$ cat config.mk
export PLATFORM = ihp-sg13g2
export DESIGN_NAME = frame_stack_ctrl_flat
export DESIGN_NICKNAME = d
export VERILOG_FILES = /design/src/rtl/frame_stack_pkg.sv /design/src/rtl/frame_stack_if.sv /design/src/rtl/frame_stack_ram.sv /design/src/rtl/frame_stack_ctrl.sv /design/src/flat_wrapper.sv
export SDC_FILE = /design/constraint.sdc
export NUM_CORES = 1
export LEC_CHECK = 0
export CAP_MARGIN = 15
export CORE_ASPECT_RATIO = 0.75
export CORE_MARGIN = 18
export CORE_UTILIZATION = 35
export CTS_CLUSTER_SIZE = 6
export DETAILED_ROUTE_END_ITERATION = 16
export DONT_BUFFER_PORTS = 1
export PLACE_DENSITY = 0.6
export SLEW_MARGIN = 15
export SYNTH_ARGS = -nofsm -noshare
export SYNTH_HDL_FRONTEND = slang
export SYNTH_SLANG_ARGS = --single-unit
$ cat constraint.sdc
create_clock -name clk -period 1.7 [get_ports clk]
set_input_delay 0.34 -clock clk [delete_from_list [all_inputs] [get_ports clk]]
set_output_delay 0.34 -clock clk [all_outputs]
set_load 0.01 [all_outputs]
$ cat src/rtl/frame_stack_pkg.sv
// Frame stack shared types: FSM encoding, frame widths, field positions.
// Frame layout is {res, flag, n} with n in the low byte.
package frame_stack_pkg;
  localparam int FIELD_W  = 8;
  localparam int FRAME_W  = 3 * FIELD_W;
  localparam int N_LSB    = 0;
  localparam int FLAG_LSB = 8;
  localparam int RES_LSB  = 16;

  typedef enum logic [2:0] {
    ST_IDLE,
    ST_PUSH,
    ST_POPRD,
    ST_POPCAP,
    ST_ACK
  } state_e;
endpackage

$ cat src/rtl/frame_stack_if.sv
// Request/response bundle between recursion controller and frame stack.
// master: requester side; slave: frame_stack_ctrl. FRAME_STACK_HWM_EN adds hwm.
interface frame_stack_if #(
  parameter int DW = 8,
  parameter int AW = 4
);
  logic          pushSig;
  logic          popSig;
  logic [DW-1:0] n_in;
  logic [DW-1:0] flag_in;
  logic [DW-1:0] res_in;
  logic          readySig;
  logic [DW-1:0] n_out;
  logic [DW-1:0] flag_out;
  logic [DW-1:0] res_out;
  logic          pop_empty;
  logic [AW:0]   count;
  logic          empty;
  logic          full;
  logic          err_ovf;
  logic          err_udf;
`ifdef FRAME_STACK_HWM_EN
  logic [AW:0]   hwm;

  modport master (
    output pushSig, popSig, n_in, flag_in, res_in,
    input  readySig, n_out, flag_out, res_out, pop_empty,
    input  count, empty, full, err_ovf, err_udf, hwm
  );
  modport slave (
    input  pushSig, popSig, n_in, flag_in, res_in,
    output readySig, n_out, flag_out, res_out, pop_empty,
    output count, empty, full, err_ovf, err_udf, hwm
  );
`else
  modport master (
    output pushSig, popSig, n_in, flag_in, res_in,
    input  readySig, n_out, flag_out, res_out, pop_empty,
    input  count, empty, full, err_ovf, err_udf
  );
  modport slave (
    input  pushSig, popSig, n_in, flag_in, res_in,
    output readySig, n_out, flag_out, res_out, pop_empty,
    output count, empty, full, err_ovf, err_udf
  );
`endif
endinterface

$ cat src/rtl/frame_stack_ram.sv
// Single-port DEPTH x W frame RAM, synchronous write, one-cycle registered read.
// Ports: clk, we_i, addr_i, wdata_i, rdata_o. Contents are never reset.
module frame_stack_ram #(
  parameter int W     = 24,
  parameter int DEPTH = 16,
  parameter int AW    = 4
) (
  input  logic          clk,
  input  logic          we_i,
  input  logic [AW-1:0] addr_i,
  input  logic [W-1:0]  wdata_i,
  output logic [W-1:0]  rdata_o
);
  logic [W-1:0] mem [DEPTH];
  logic [W-1:0] rdata_q;

  always_ff @(posedge clk) begin
    if (we_i) mem[addr_i] <= wdata_i;
    rdata_q <= mem[addr_i];
  end

  assign rdata_o = rdata_q;
endmodule

$ cat src/rtl/frame_stack_ctrl.sv
// Frame stack controller: push/pop FSM over frame_stack_ram, readySig pulse per request.
// Ports: clk, rst (sync, active high), bus (frame_stack_if.slave). FRAME_STACK_HWM_EN adds hwm.
module frame_stack_ctrl
  import frame_stack_pkg::*;
#(
  parameter int DW    = FIELD_W,
  parameter int DEPTH = 16,
  parameter int AW    = 4
) (
  input  logic         clk,
  input  logic         rst,
  frame_stack_if.slave bus
);
  state_e          state_q, state_d;
  logic [AW:0]     sp_q, sp_d;
  logic [DW-1:0]   n_q, flag_q, res_q;
  logic            pe_q, pe_d;
  logic            ovf_q, ovf_d;
  logic            udf_q, udf_d;
  logic            cap;
  logic            we;
  logic [AW-1:0]   addr;
  logic            full, empty;
  logic [3*DW-1:0] wdata, rdata;

  assign full  = (sp_q == (AW+1)'(DEPTH));
  assign empty = (sp_q == '0);
  assign wdata = {bus.res_in, bus.flag_in, bus.n_in};

  frame_stack_ram #(
    .W     (3*DW),
    .DEPTH (DEPTH),
    .AW    (AW)
  ) u_ram (
    .clk     (clk),
    .we_i    (we),
    .addr_i  (addr),
    .wdata_i (wdata),
    .rdata_o (rdata)
  );

  always_comb begin
    state_d = state_q;
    sp_d    = sp_q;
    ovf_d   = ovf_q;
    udf_d   = udf_q;
    pe_d    = 1'b0;
    cap     = 1'b0;
    we      = 1'b0;
    addr    = sp_q[AW-1:0];
    unique case (state_q)
      ST_IDLE: begin
        if (bus.pushSig)     state_d = ST_PUSH;
        else if (bus.popSig) state_d = ST_POPRD;
      end
      ST_PUSH: begin
        if (full) begin
          ovf_d = 1'b1;
        end else begin
          we   = 1'b1;
          sp_d = sp_q + 1'b1;
        end
        state_d = ST_ACK;
      end
      ST_POPRD: begin
        if (empty) begin
          udf_d   = 1'b1;
          pe_d    = 1'b1;
          state_d = ST_ACK;
        end else begin
          // At sp == DEPTH the low bits are 0, so this still lands on DEPTH-1.
          addr    = sp_q[AW-1:0] - 1'b1;
          state_d = ST_POPCAP;
        end
      end
      ST_POPCAP: begin
        cap     = 1'b1;
        sp_d    = sp_q - 1'b1;
        state_d = ST_ACK;
      end
      ST_ACK:  state_d = ST_IDLE;
      default: state_d = ST_IDLE;
    endcase
  end

  always_ff @(posedge clk) begin
    if (rst) begin
      state_q <= ST_IDLE;
      sp_q    <= '0;
      pe_q    <= 1'b0;
      ovf_q   <= 1'b0;
      udf_q   <= 1'b0;
      n_q     <= '0;
      flag_q  <= '0;
      res_q   <= '0;
    end else begin
      state_q <= state_d;
      sp_q    <= sp_d;
      pe_q    <= pe_d;
      ovf_q   <= ovf_d;
      udf_q   <= udf_d;
      if (cap) begin
        n_q    <= rdata[N_LSB +: DW];
        flag_q <= rdata[FLAG_LSB +: DW];
        res_q  <= rdata[RES_LSB +: DW];
      end
    end
  end

`ifdef FRAME_STACK_HWM_EN
  logic [AW:0] hwm_q;

  always_ff @(posedge clk) begin
    if (rst)              hwm_q <= '0;
    else if (sp_q > hwm_q) hwm_q <= sp_q;
  end

  assign bus.hwm = hwm_q;
`endif

  // pe_q is only ever set on the POPRD->ACK edge, so it is high in ACK alone.
  assign bus.readySig  = (state_q == ST_ACK);
  assign bus.pop_empty = pe_q;
  assign bus.n_out     = n_q;
  assign bus.flag_out  = flag_q;
  assign bus.res_out   = res_q;
  assign bus.count     = sp_q;
  assign bus.empty     = empty;
  assign bus.full      = full;
  assign bus.err_ovf   = ovf_q;
  assign bus.err_udf   = udf_q;
endmodule
$ cat src/flat_wrapper.sv
// flat-port wrapper written by rule: the top's interface ports become plain ports
module frame_stack_ctrl_flat import frame_stack_pkg::*;
#(
  parameter int DW    = FIELD_W,
  parameter int DEPTH = 16,
  parameter int AW    = 4
)
  (clk, rst, bus_pushSig, bus_popSig, bus_n_in, bus_flag_in, bus_res_in, bus_readySig, bus_n_out, bus_flag_out, bus_res_out, bus_pop_empty, bus_count, bus_empty, bus_full, bus_err_ovf, bus_err_udf);
  frame_stack_if #(.DW(DW), .AW(AW)) bus_i ();
  input  logic clk;
  input  logic rst;
  input wire logic [$bits(bus_i.pushSig)-1:0] bus_pushSig;
  input wire logic [$bits(bus_i.popSig)-1:0] bus_popSig;
  input wire logic [$bits(bus_i.n_in)-1:0] bus_n_in;
  input wire logic [$bits(bus_i.flag_in)-1:0] bus_flag_in;
  input wire logic [$bits(bus_i.res_in)-1:0] bus_res_in;
  output wire logic [$bits(bus_i.readySig)-1:0] bus_readySig;
  output wire logic [$bits(bus_i.n_out)-1:0] bus_n_out;
  output wire logic [$bits(bus_i.flag_out)-1:0] bus_flag_out;
  output wire logic [$bits(bus_i.res_out)-1:0] bus_res_out;
  output wire logic [$bits(bus_i.pop_empty)-1:0] bus_pop_empty;
  output wire logic [$bits(bus_i.count)-1:0] bus_count;
  output wire logic [$bits(bus_i.empty)-1:0] bus_empty;
  output wire logic [$bits(bus_i.full)-1:0] bus_full;
  output wire logic [$bits(bus_i.err_ovf)-1:0] bus_err_ovf;
  output wire logic [$bits(bus_i.err_udf)-1:0] bus_err_udf;
  assign bus_i.pushSig = bus_pushSig;
  assign bus_i.popSig = bus_popSig;
  assign bus_i.n_in = bus_n_in;
  assign bus_i.flag_in = bus_flag_in;
  assign bus_i.res_in = bus_res_in;
  assign bus_readySig = bus_i.readySig;
  assign bus_n_out = bus_i.n_out;
  assign bus_flag_out = bus_i.flag_out;
  assign bus_res_out = bus_i.res_out;
  assign bus_pop_empty = bus_i.pop_empty;
  assign bus_count = bus_i.count;
  assign bus_empty = bus_i.empty;
  assign bus_full = bus_i.full;
  assign bus_err_ovf = bus_i.err_ovf;
  assign bus_err_udf = bus_i.err_udf;
  frame_stack_ctrl #(.DW(DW), .DEPTH(DEPTH), .AW(AW)) u_core (.clk(clk), .rst(rst), .bus(bus_i));
endmodule
Word-level counts from Yosys, hierarchy flattened. Memory sizes are Yosys's and may differ from the RTL's. A register that Yosys moved wholly into a read port is not among the register bits. Index checks and enable logic that the tools add are counted.

Logic and storage cells: 42. Bits in writable memories: 384. Register bits: 35. Bits of input ports: 28. Output and inout port bits: 35. Memories kept: 1.

Bitwise gates (word level): 1. Add/sub/neg operators: 3. Muxes and demuxes: 14. Reduce and logical (&&, ||, !) cells: 8. Eq/ne operators: 7.

Memories: u_core.u_ram.mem (depth 16, width 24, rd ports 1, clocked after memory_dff 1, write ports 1, line frame_stack_ram.sv:14) `logic [W-1:0] mem [DEPTH];`.

Operators with widths (count): 5-bit one-hot mux with 2 select lines (1); 3-bit 2-to-1 mux (3); 3-bit one-hot mux with 3 select lines (1); 4-bit 2-to-1 mux (2); 3-bit by 2-bit == test with 1-bit output (second input constant) (2); 1-bit 2-to-1 mux (6); 2-bit AND reduction (3); 5-bit by 1-bit adder with 5-bit output (second input constant) (1); 5-bit == test (second input constant) (1); 5-bit logical NOT (1); 5-bit 2-to-1 mux (1); 5-bit by 1-bit subtractor with 5-bit output (second input constant) (1); 2-bit OR reduction (2); 4-bit by 1-bit subtractor with 4-bit output (second input constant) (1); 3-bit by 1-bit == test with 1-bit output (second input constant) (1); 3-bit == test (second input constant) (1); 3-bit logical NOT (1); 3-bit inequality test (second input constant) (1); 2-bit inequality test (second input constant) (1); 2-bit nonzero test (1); 1-bit inverter (1).

Depth between registers and ports, before layout. Gate-level depths: netlist of run 1.

Word-level depth: 5. Mapped depth: 12. Depth with buffers taken out: 6.

Modules after synthesis. Synthesis of run 1 repeated with hierarchy kept, for this count alone.

Cells, all modules: 1318. Area total of the unflattened synthesis: 36485.7 µm².

Modules (own cells, without submodules): frame_stack_ram (cells an instance 1120, seq. area each 19987.4 µm², instances 1, area an instance 33341.4 µm²); frame_stack_ctrl (cells an instance 198, seq. area each 1714.6 µm², instances 1, area an instance 3144.3 µm²).

Worst setup path before layout of run 1. Ideal clock, no wire load.

Path kind: flip-flop to flip-flop. Start: register u_core.sp_q[0], in the netlist u_core.bus.count[0]. End: memory u_core.u_ram.mem[14][10]. Path buffers: 5. Arrival: 1.372 ns. Clock period less this slack: 1.495 ns. Required time: 1.578 ns. Slack: 0.205 ns. Stages on the path, launching flop included: 12. Cell sequence: dfrbpq_1 > buf_8 > nand2b_2 > buf_8 > nor4_2 > and2_1 > a21o_1 > buf_4 > and2_1 > buf_2 > buf_8 > mux2_1.

Longest elaborated chain between the ends: 5. Elaborated cells between the ends (all ways): 9. Those cells by class: add/sub (1); eq/ne (1); mux (6); reduce/logical (1).

Ends and longest elaborated chain: start: declaration (line frame_stack_ctrl.sv:15) `logic [AW:0] sp_q, sp_d;`; start signal: assignment (line frame_stack_ctrl.sv:98) `sp_q <= sp_d;`; 5-bit == test (line frame_stack_ctrl.sv:26) `assign full = (sp_q == (AW+1)'(DEPTH));`; 1-bit 2-to-1 mux (line frame_stack_ctrl.sv:57) `if (full) begin`; 1-bit 2-to-1 mux (line frame_stack_ctrl.sv:51) `unique case (state_q)`; 1-bit 2-to-1 mux (line frame_stack_ram.sv:18) `if (we_i) mem[addr_i] <= wdata_i;`; 1-bit 2-to-1 mux (implied by the code) (line frame_stack_ram.sv:18); end: declaration (line frame_stack_ram.sv:14).

Parallel ways exist; a longest one is shown, timed or not.

Worst setup path after layout of run 1.
Start: register u_core.state_q[0]. End: register u_core.u_ram.rdata_q[5], in the netlist u_core.u_ram.rdata_o[5] (read register of u_core.u_ram.mem).

Longest elaborated chain between the ends: 2.

Ends and longest elaborated chain: start: declaration (line frame_stack_ctrl.sv:14) `state_e state_q, state_d;`; start signal: assignment (line frame_stack_ctrl.sv:97) `state_q <= state_d;`; 3-bit by 2-bit == test with 1-bit output (line frame_stack_ctrl.sv:51); 4-bit 2-to-1 mux (line frame_stack_ctrl.sv:51); end: declaration (line frame_stack_ram.sv:15) `logic [W-1:0] rdata_q;`.

No other way between the ends. A chain may end at the register's enable or synchronous reset.

==> results.md, run 1 <==
- Status: finished with violations
- Failing checks: max-fanout violations
- Total gr overflow: 0
- CP Cell Sequence: buf_8, nor2_2, buf_8, nand2_2, buf_2, buf_8, buf_8, a22oi_1, nand3_1, o21ai_1, buf_2, nand4_1
- Multi-input gate area: 18,980 µm²
- Avg Vias per Cell: 6.772
- Setup Skew: 0.01260 ns
- PD cells: 592.0 nW/µm²
- DR WL/cell: 38.73 µm
- Net switching fraction of the power: 19.33%
- Final net count: 3,006
- Placed Area: 48,390 µm²
- Max cap viols: 0
- Worst slack, placed: -0.3197 ns
- CP delay by family, top: buffers and inverters
- Maximum clock frequency: 0.5931 GHz
- Max-fanout violation count: 1
- Power Total: 31.74 mW
- Placed insts: 2,855
- Clk slew on worst S/H paths: 0.02 ns
- Initial Utilization: 35.48%
- Port Buffers: 0
- First DRT Iteration DRCs: 1,553
- Metal4 Use GR: 0.4367%
- Finished Cell Area: 53,610 µm²
- HP Start: rst
- Tightest Pin Transition: 0.3027 ns
- Min cycle time layout: 1.686 ns
- Finish-stage setup viols: 0
- Die X: 444.2 µm
- Worst slew margin: 87.93%
- CP max FO: 8
- Initial antenna violation count: 0
- Largest net degree at the start of global routing: 36
- Crit path largest cell delay: 0.26 ns
- WP data required: 1.89 ns
- Mean Syn Cell Area: 19.10 µm²
- Final core utilization: 43.50%
- Placeable core area: 123,200 µm²
- All-Layer GR Usage: 9.672%
- Estimated wirelength of the detail-placed design: 87,030 µm
- Drc violations: 0
- Crit-path most repeated cell: buf_8
- Worst path buffer plus inverter count: 6
- Tightest Hold Check Type: in2reg
- Metal3 Use GR: 18.29%
- Latest clock arrival within the worst-skew pair: 0.33 ns
- Seq pwr share: 52.8%
- Fin crit share: 99.18%
- Die Area: 151,900 µm²
- Critical Path AT: 1.87 ns
- Filler Cell Count: 7,104
- Unrepaired setup endpoints after global routing: yes
- Num ports: 63
- Busiest grt layer: Metal2
- DRT Wirelength: 115,500 µm
- Leak: 4755 nW
- Slew Limit Fails: 0
- Psw: 6.134 mW
- Area grow syn2layout: 22.60%
- Synth Register Bits: 443
- CTS tree: built
- Reg-to-reg slack, setup: 0.01 ns
- Most frequent cells in the layout: mux2_1 (453), tiehi (443), dfrbpq_1 (439), nand3_1 (211), buf_1 (205)
- Yosys cell types: 36
- Drt first pass iters: 5
- CP Class: reg2reg
- CTS buffer count: 91
- FF/Latch Area: 21,710 µm²
- Post-Synthesis Cells: 2,289
- Reg2reg start: u_core.state_q[0]
- # diodes: 0
- DR vias: 20,202
- Clk pwr share: 37.8%
- H-Tree Depth: 4
- Internal Power: 25.60 mW
- Crit path from: u_core.state_q[0]
- Routing usage on Metal2: 19.81%
- Post-synthesis sequential area ratio: 49.63%
- CTS Root Cell: buf_16
- Max Root-Sink Buffers: 3
- Commonest non-fill, non-tap cell in the layout: mux2_1
- ANT nets after route: 0
- Tapcell count: 0
- Startpoint types: flop
- Non-Filler Instances: 2,983
- Count of final hold-check violations: 0
- Worst setup margin: 0.01387 ns
- GPL Wtd Cong: 0.5188
- Slowest stage cell, crit path: o21ai_1
- Peak supply drop: 14.01 mV
- Site row count: 80
- First-pass GRT wire length: 166,300 µm
- Ratio of cells with drive above 1 in the final layout: 12.24%
- Number of global-route vias before repair: 20,363
- YS warnings: 1
- Height of the chip: 342.1 µm
- Predominant post-synthesis flop cell: dfrbpq_1
- Combinational fraction of design power: 9.4%
- Clk sinks: 443
- Crit. End Element: flop
- Cell area after synthesis: 43,730 µm²
path summary, 6_finish.rpt:
check | endpoint | cells after the start
worst max-delay path | u_core.u_ram.rdata_o[5] | 12
worst min-delay path | u_core.bus.res_out[5] | 1
worst max register to register | u_core.u_ram.rdata_o[5] | 12
worst min register to register | u_core.bus.res_out[3] | 2
logic make-up (layout without fill, tap and decap cells):
kind of cell,count (synthesis),count (layout),synth area share (%)
buffers and inverters,312,564,7.175
and+or+nand+nor,653,653,14.27
other,1,443,0.01660
muxes,453,453,18.80
AOI/OAI and AO/OA,421,421,9.905
xor gates and xnor gates,6,6,0.1992
DFF,443,443,49.63
sequential cells by signal, indices dropped and copies added (netlist names):
register and cells:
u_core.u_ram.mem 384, u_core.u_ram.rdata_o 24, u_core.bus.flag_out 8, u_core.bus.n_out 8
u_core.bus.res_out 8, u_core.bus.count 5, u_core.state_q 3, u_core.bus.err_ovf 1
u_core.bus.err_udf 1, u_core.bus.pop_empty 1
stage by stage:
step,TNS (ns),hold slack [ns]
after floorplan,0,0.2624
after global placement,-1.599,0.2696
after detailed placement,-2.034,0.2739
after CTS,-0.02053,0.01629
after global routing,-0.5840,0.01180
final,0,0.06972
Yosys cell counts, drive strengths merged, types with 5 or more instances:
library cell | number | area, µm²
inv | 30 | 163.3
nor2 | 24 | 177.8
a21o | 25 | 317.5
a22oi | 93 | 1009
nand3 | 211 | 1914
o21ai | 138 | 1252
buf | 282 | 2974
and4 | 47 | 682.2
nor3 | 16 | 174.2
and2 | 38 | 344.7
nor2b | 35 | 317.5
nand2 | 130 | 950.7
a221oi | 46 | 667.7
nand2b | 5 | 50.80
mux2 | 453 | 8219
or2 | 5 | 45.36
nand4 | 110 | 1198
xnor2 | 6 | 87.09
dfrbpq | 443 | 21700
a21oi | 119 | 1085
nor4 | 18 | 206.8
and3 | 11 | 139.7
metal layers:
layer / vias to the layer above / wire length (µm)
Metal1: 9682 / -
Metal4: 50 / 5748
Metal2: 9533 / 49770
Metal5: - / 1020
Metal3: 937 / 58990
area by class of cell:
cell class	count	share of cell area [%]
Clock buffer	97	8.207
Tie cell	443	5.997
Clock inverter	1	0.01015
Sequential cell	443	40.49
Multi-Input combinational cell	1533	35.40
Timing Repair Buffer	436	9.581
Inverter	30	0.3114
power groups by stage:
stage | combinational [mW] | sequential [mW] | clock, mW
after floorplan | 2.11 | 16.3 | 0
after global placement | 2.72 | 16.8 | 0
after detailed placement | 2.78 | 16.9 | 0
after CTS | 2.82 | 16.8 | 12.0
after global routing | 3.20 | 16.9 | 12.5
final | 2.97 | 16.8 | 12.0
repair_timing:
item	in CTS	in global routing
setup endpoints to repair	92	229
pin swaps	6	30
hold buffers	0	0
setup buffers	4	26
gates resized for setup	31	91
(Power assumes the default switching activity.)
==> run 2: changes to the inputs <==
--- a/config.mk
+++ b/config.mk
@@ -12,8 +12,9 @@
 export CTS_CLUSTER_SIZE = 6
 export DETAILED_ROUTE_END_ITERATION = 16
 export DONT_BUFFER_PORTS = 1
-export PLACE_DENSITY = 0.6
+export PLACE_DENSITY = 0.61
 export SLEW_MARGIN = 15
 export SYNTH_ARGS = -nofsm -noshare
 export SYNTH_HDL_FRONTEND = slang
+export SYNTH_HIERARCHICAL = 1
 export SYNTH_SLANG_ARGS = --single-unit
==> run 2 against run 1 <==
Effect of this change:
- the run ends with max-fanout violations, negative setup slack unresolved
- core utilization up 2.5 points
- clock skew is essentially flat
- power is 3.9% lower
- maximum frequency decreased by 7.7%
- die area down 15%
- first-iteration DRC count shrank 70%
- register-to-register slack worse by 0.14 ns
- worst setup slack lost 0.14 ns
- flip-flop and latch count unchanged
- combinational power decreased by 25%
- highest routed layer is now Metal4
==> results.md, run 2 <==
- All-Layer GR Usage: 6.807% (was 9.672%)
- CTS buffer count: 91 (unchanged)
- Final net count: 1,983 (was 3,006)
- Tapcell count: 0 (unchanged)
- Max Root-Sink Buffers: 3 (unchanged)
- DR vias: 11,539 (was 20,202)
- First-pass GRT wire length: 99,580 µm (was 166,300 µm)
- Power Total: 30.49 mW (was 31.74 mW)
- Largest net degree at the start of global routing: 36 (unchanged)
- Clk sinks: 443 (unchanged)
- Worst setup margin: -0.1261 ns (was 0.01387 ns)
- Latest clock arrival within the worst-skew pair: 0.33 ns (about the same)
- Critical Path AT: 2.02 ns (was 1.87 ns)
- Failing checks: max-fanout violations, negative setup slack (was max-fanout violations)
- Cts hold-fix bufs: 0 (unchanged)
- Peak supply drop: 12.89 mV (was 14.01 mV)
- Area grow syn2layout: 29.49% (was 22.60%)
- Finish-stage setup viols: 304 (was 0)
- Number of global-route vias before repair: 12,747 (was 20,363)
- Multi-input gate area: 12,970 µm² (was 18,980 µm²)
- Count leader, synth: dfrbpq_1 (was mux2_1)
- Post-Synthesis Cells: 1,318 (was 2,289)
- Min cycle time layout: 1.826 ns (was 1.686 ns)
- CP Class: reg2reg (unchanged)
- Setup Skew: 0.01268 ns (was 0.01260 ns)
- Die Area: 129,000 µm² (was 151,900 µm²)
- Num ports: 63 (unchanged)
- Flip-flop count of the largest register after layout: 384 (unchanged)
- Most flops, register: u_core/u_ram/mem (was u_core.u_ram.mem)
- Clk slew on worst S/H paths: 0.02 ns (about the same)
- Unrepaired setup endpoints after global routing: yes (unchanged)
- CP max FO: 7 (was 8)
- Setup TNS: -17.17 ns (was 0 ns)
- Crit. End Element: flop (unchanged)
- Site row count: 73 (was 80)
- Initial Utilization: 35.50% (was 35.48%)
- Tightest Hold Check Type: in2reg (unchanged)
- H-Tree Depth: 4 (unchanged)
- Startpoint types: flop (unchanged)
- Count of final hold-check violations: 0 (unchanged)
- Synth top area cells: dfrbpq_1 (59%), mux2_1 (19%), mux4_1 (10%), buf_8 (2.5%), nand2_1 (1.6%) (was dfrbpq_1 (50%), mux2_1 (19%), nand3_1 (4.4%), o21ai_1 (2.9%), buf_1 (2.8%))
- Yosys top cell area share: 59.48% (was 49.63%)
- Height of the chip: 315.6 µm (was 342.1 µm)
- Final core utilization: 45.97% (was 43.50%)
- Drt first pass iters: 4 (was 5)
- DRT Wirelength: 68,340 µm (was 115,500 µm)
- Filler Cell Count: 5,471 (was 7,104)
- Status: finished with violations (unchanged)
- Initial antenna violation count: 0 (unchanged)
- Post-synthesis sequential area ratio: 59.48% (was 49.63%)
- # diodes: 0 (unchanged)
- Synth top cells by count: dfrbpq_1 (443), mux2_1 (385), mux4_1 (96), nand2_1 (78), buf_1 (68) (was mux2_1 (453), dfrbpq_1 (443), nand3_1 (211), buf_1 (167), o21ai_1 (138))
- Most frequent cells in the layout: tiehi (443), dfrbpq_1 (441), mux2_1 (385), buf_16 (141), mux4_1 (96) (was mux2_1 (453), tiehi (443), dfrbpq_1 (439), nand3_1 (211), buf_1 (205))
- Die X: 408.8 µm (was 444.2 µm)
- Fin crit share: 107.4% (was 99.18%)
- Total gr overflow: 0 (unchanged)
- Predominant post-synthesis flop cell: dfrbpq_1 (unchanged)
- CTS Root Cell: buf_16 (unchanged)
- Avg Vias per Cell: 5.887 (was 6.772)
- Leak: 3913 nW (was 4755 nW)
- Placeable core area: 102,800 µm² (was 123,200 µm²)
- FF/Latch Area: 21,710 µm² (about the same)
- Final hold slack: 0.07550 ns (was 0.06972 ns)
- CTS tree: built (unchanged)
- ANT nets after route: 0 (unchanged)
- Max-fanout violation count: 1 (unchanged)
- Drc violations: 0 (unchanged)
- Cell taking the most area after synthesis: dfrbpq_1 (unchanged)
- GPL Wtd Cong: 0.4392 (was 0.5188)
- Max cap viols: 0 (unchanged)
- Synth Register Bits: 443 (unchanged)
- Cell area after synthesis: 36,490 µm² (was 43,730 µm²)
- Ratio of cells with drive above 1 in the final layout: 15.97% (was 12.24%)
- WP data required: 1.90 ns (was 1.89 ns)
- Yosys cell types: 34 (was 36)
- Mean Syn Cell Area: 27.68 µm² (was 19.10 µm²)
- Estimated wirelength of the detail-placed design: 48,350 µm (was 87,030 µm)
- PD cells: 645.4 nW/µm² (was 592.0 nW/µm²)
- Tightest Pin Transition: 0.3280 ns (was 0.3027 ns)
- First DRT Iteration DRCs: 466 (was 1,553)
- Maximum clock frequency: 0.5476 GHz (was 0.5931 GHz)
- Commonest non-fill, non-tap cell in the layout: tiehi (was mux2_1)
- DR WL/cell: 34.87 µm (was 38.73 µm)
- Port Buffers: 0 (unchanged)
- YS warnings: 5 (was 1)
- Worst slew margin: 86.92% (was 87.93%)
- Slew Limit Fails: 0 (unchanged)
- Worst slack, placed: -0.1918 ns (was -0.3197 ns)
run 2: cell types whose count changed in the layout (fill, tap and decap cells not counted), sizes merged, moves of 90 or more:
cell,change
nand3,-207
a21oi,-90
nand4,-109
buf,-187
o21ai,-130
mux4,+96
run 2: worst max-delay path, stage by stage (launching register included):
cell and delay, ns:
dfrbpq_2 0.19, nor2_2 0.08, nand4_1 0.13, nand2b_1 0.14, o21ai_1 0.29, nand2b_1 0.26
buf_2 0.14, nor2_2 0.09, buf_8 0.12, buf_16 0.08, mux2_1 0.16
run 2: layer usage:
| layer | share of wire (%) | GRT usage [%] | wire length [µm] | up-vias |
|---|---|---|---|---|
| Metal5 | 0 | 0 | 0 | - |
| Metal1 | - | - | - | 6086 |
| Metal4 | 0.94 | 0 | 640 | 0 |
| Metal2 | 51 | 14.91 | 34690 | 5350 |
| Metal3 | 48 | 12.49 | 33010 | 103 |
run 2: cell families (layout without fill, tap and decap cells):
group / Yosys count / after routing / synth area share (%)
mux: 481 / 481 / 29.17
xor+xnor: 2 / 2 / 0.07957
flops: 443 / 443 / 59.48
compound gates: 90 / 90 / 2.516
other cells: 2 / 443 / 0.03978
buf+inv: 152 / 353 / 5.251
simple gates: 148 / 148 / 3.461
run 2: cell type report:
cell class                 count  area share (%)
multi-input combinational    721           27.45
clock buffer                  97           9.313
tie                          443           6.805
inverter                       6         0.07680
clock inverter                 1         0.01152
sequential                   443           45.94
timing repair buffer         249           10.40
run 2: metrics by stage:
step | std cells | area [µm²]
6_report | 1960 | 47250
5_1_grt | 1960 | 47250
4_1_cts | 1911 | 45500
3_5_place_dp | 1784 | 40540
3_3_place_gp | 1784 | 40540
2_1_floorplan | 1759 | 39690
run 2: where the power goes:
group          switching [mW]  internal [mW]  total [mW]
sequential              0.496           15.9        16.4
combinational           0.799           1.44        2.24
clock                    3.55           8.26        11.8
total                    4.84           25.6        30.5
run 2: worst paths after layout:
kind,endpoint,start,cells after the start,slack [ns]
setup / recovery,u_core/u_ram/mem[7][7],u_core/bus.count[0],10,-0.13
hold / removal,u_core/bus.flag_out[2],rst,1,0.08
setup reg to reg,u_core/u_ram/mem[7][7],u_core/bus.count[0],10,-0.13
hold reg to reg,u_core/bus.flag_out[0],u_core/u_ram/rdata_o[8],2,0.27
run 2: repair_timing:
| item | in CTS | in global routing |
|---|---|---|
| setup buffers | 29 | 51 |
| resized for setup | 52 | 135 |
| pin swaps | 18 | 24 |
| endpoints found under the setup margin | 286 | 394 |
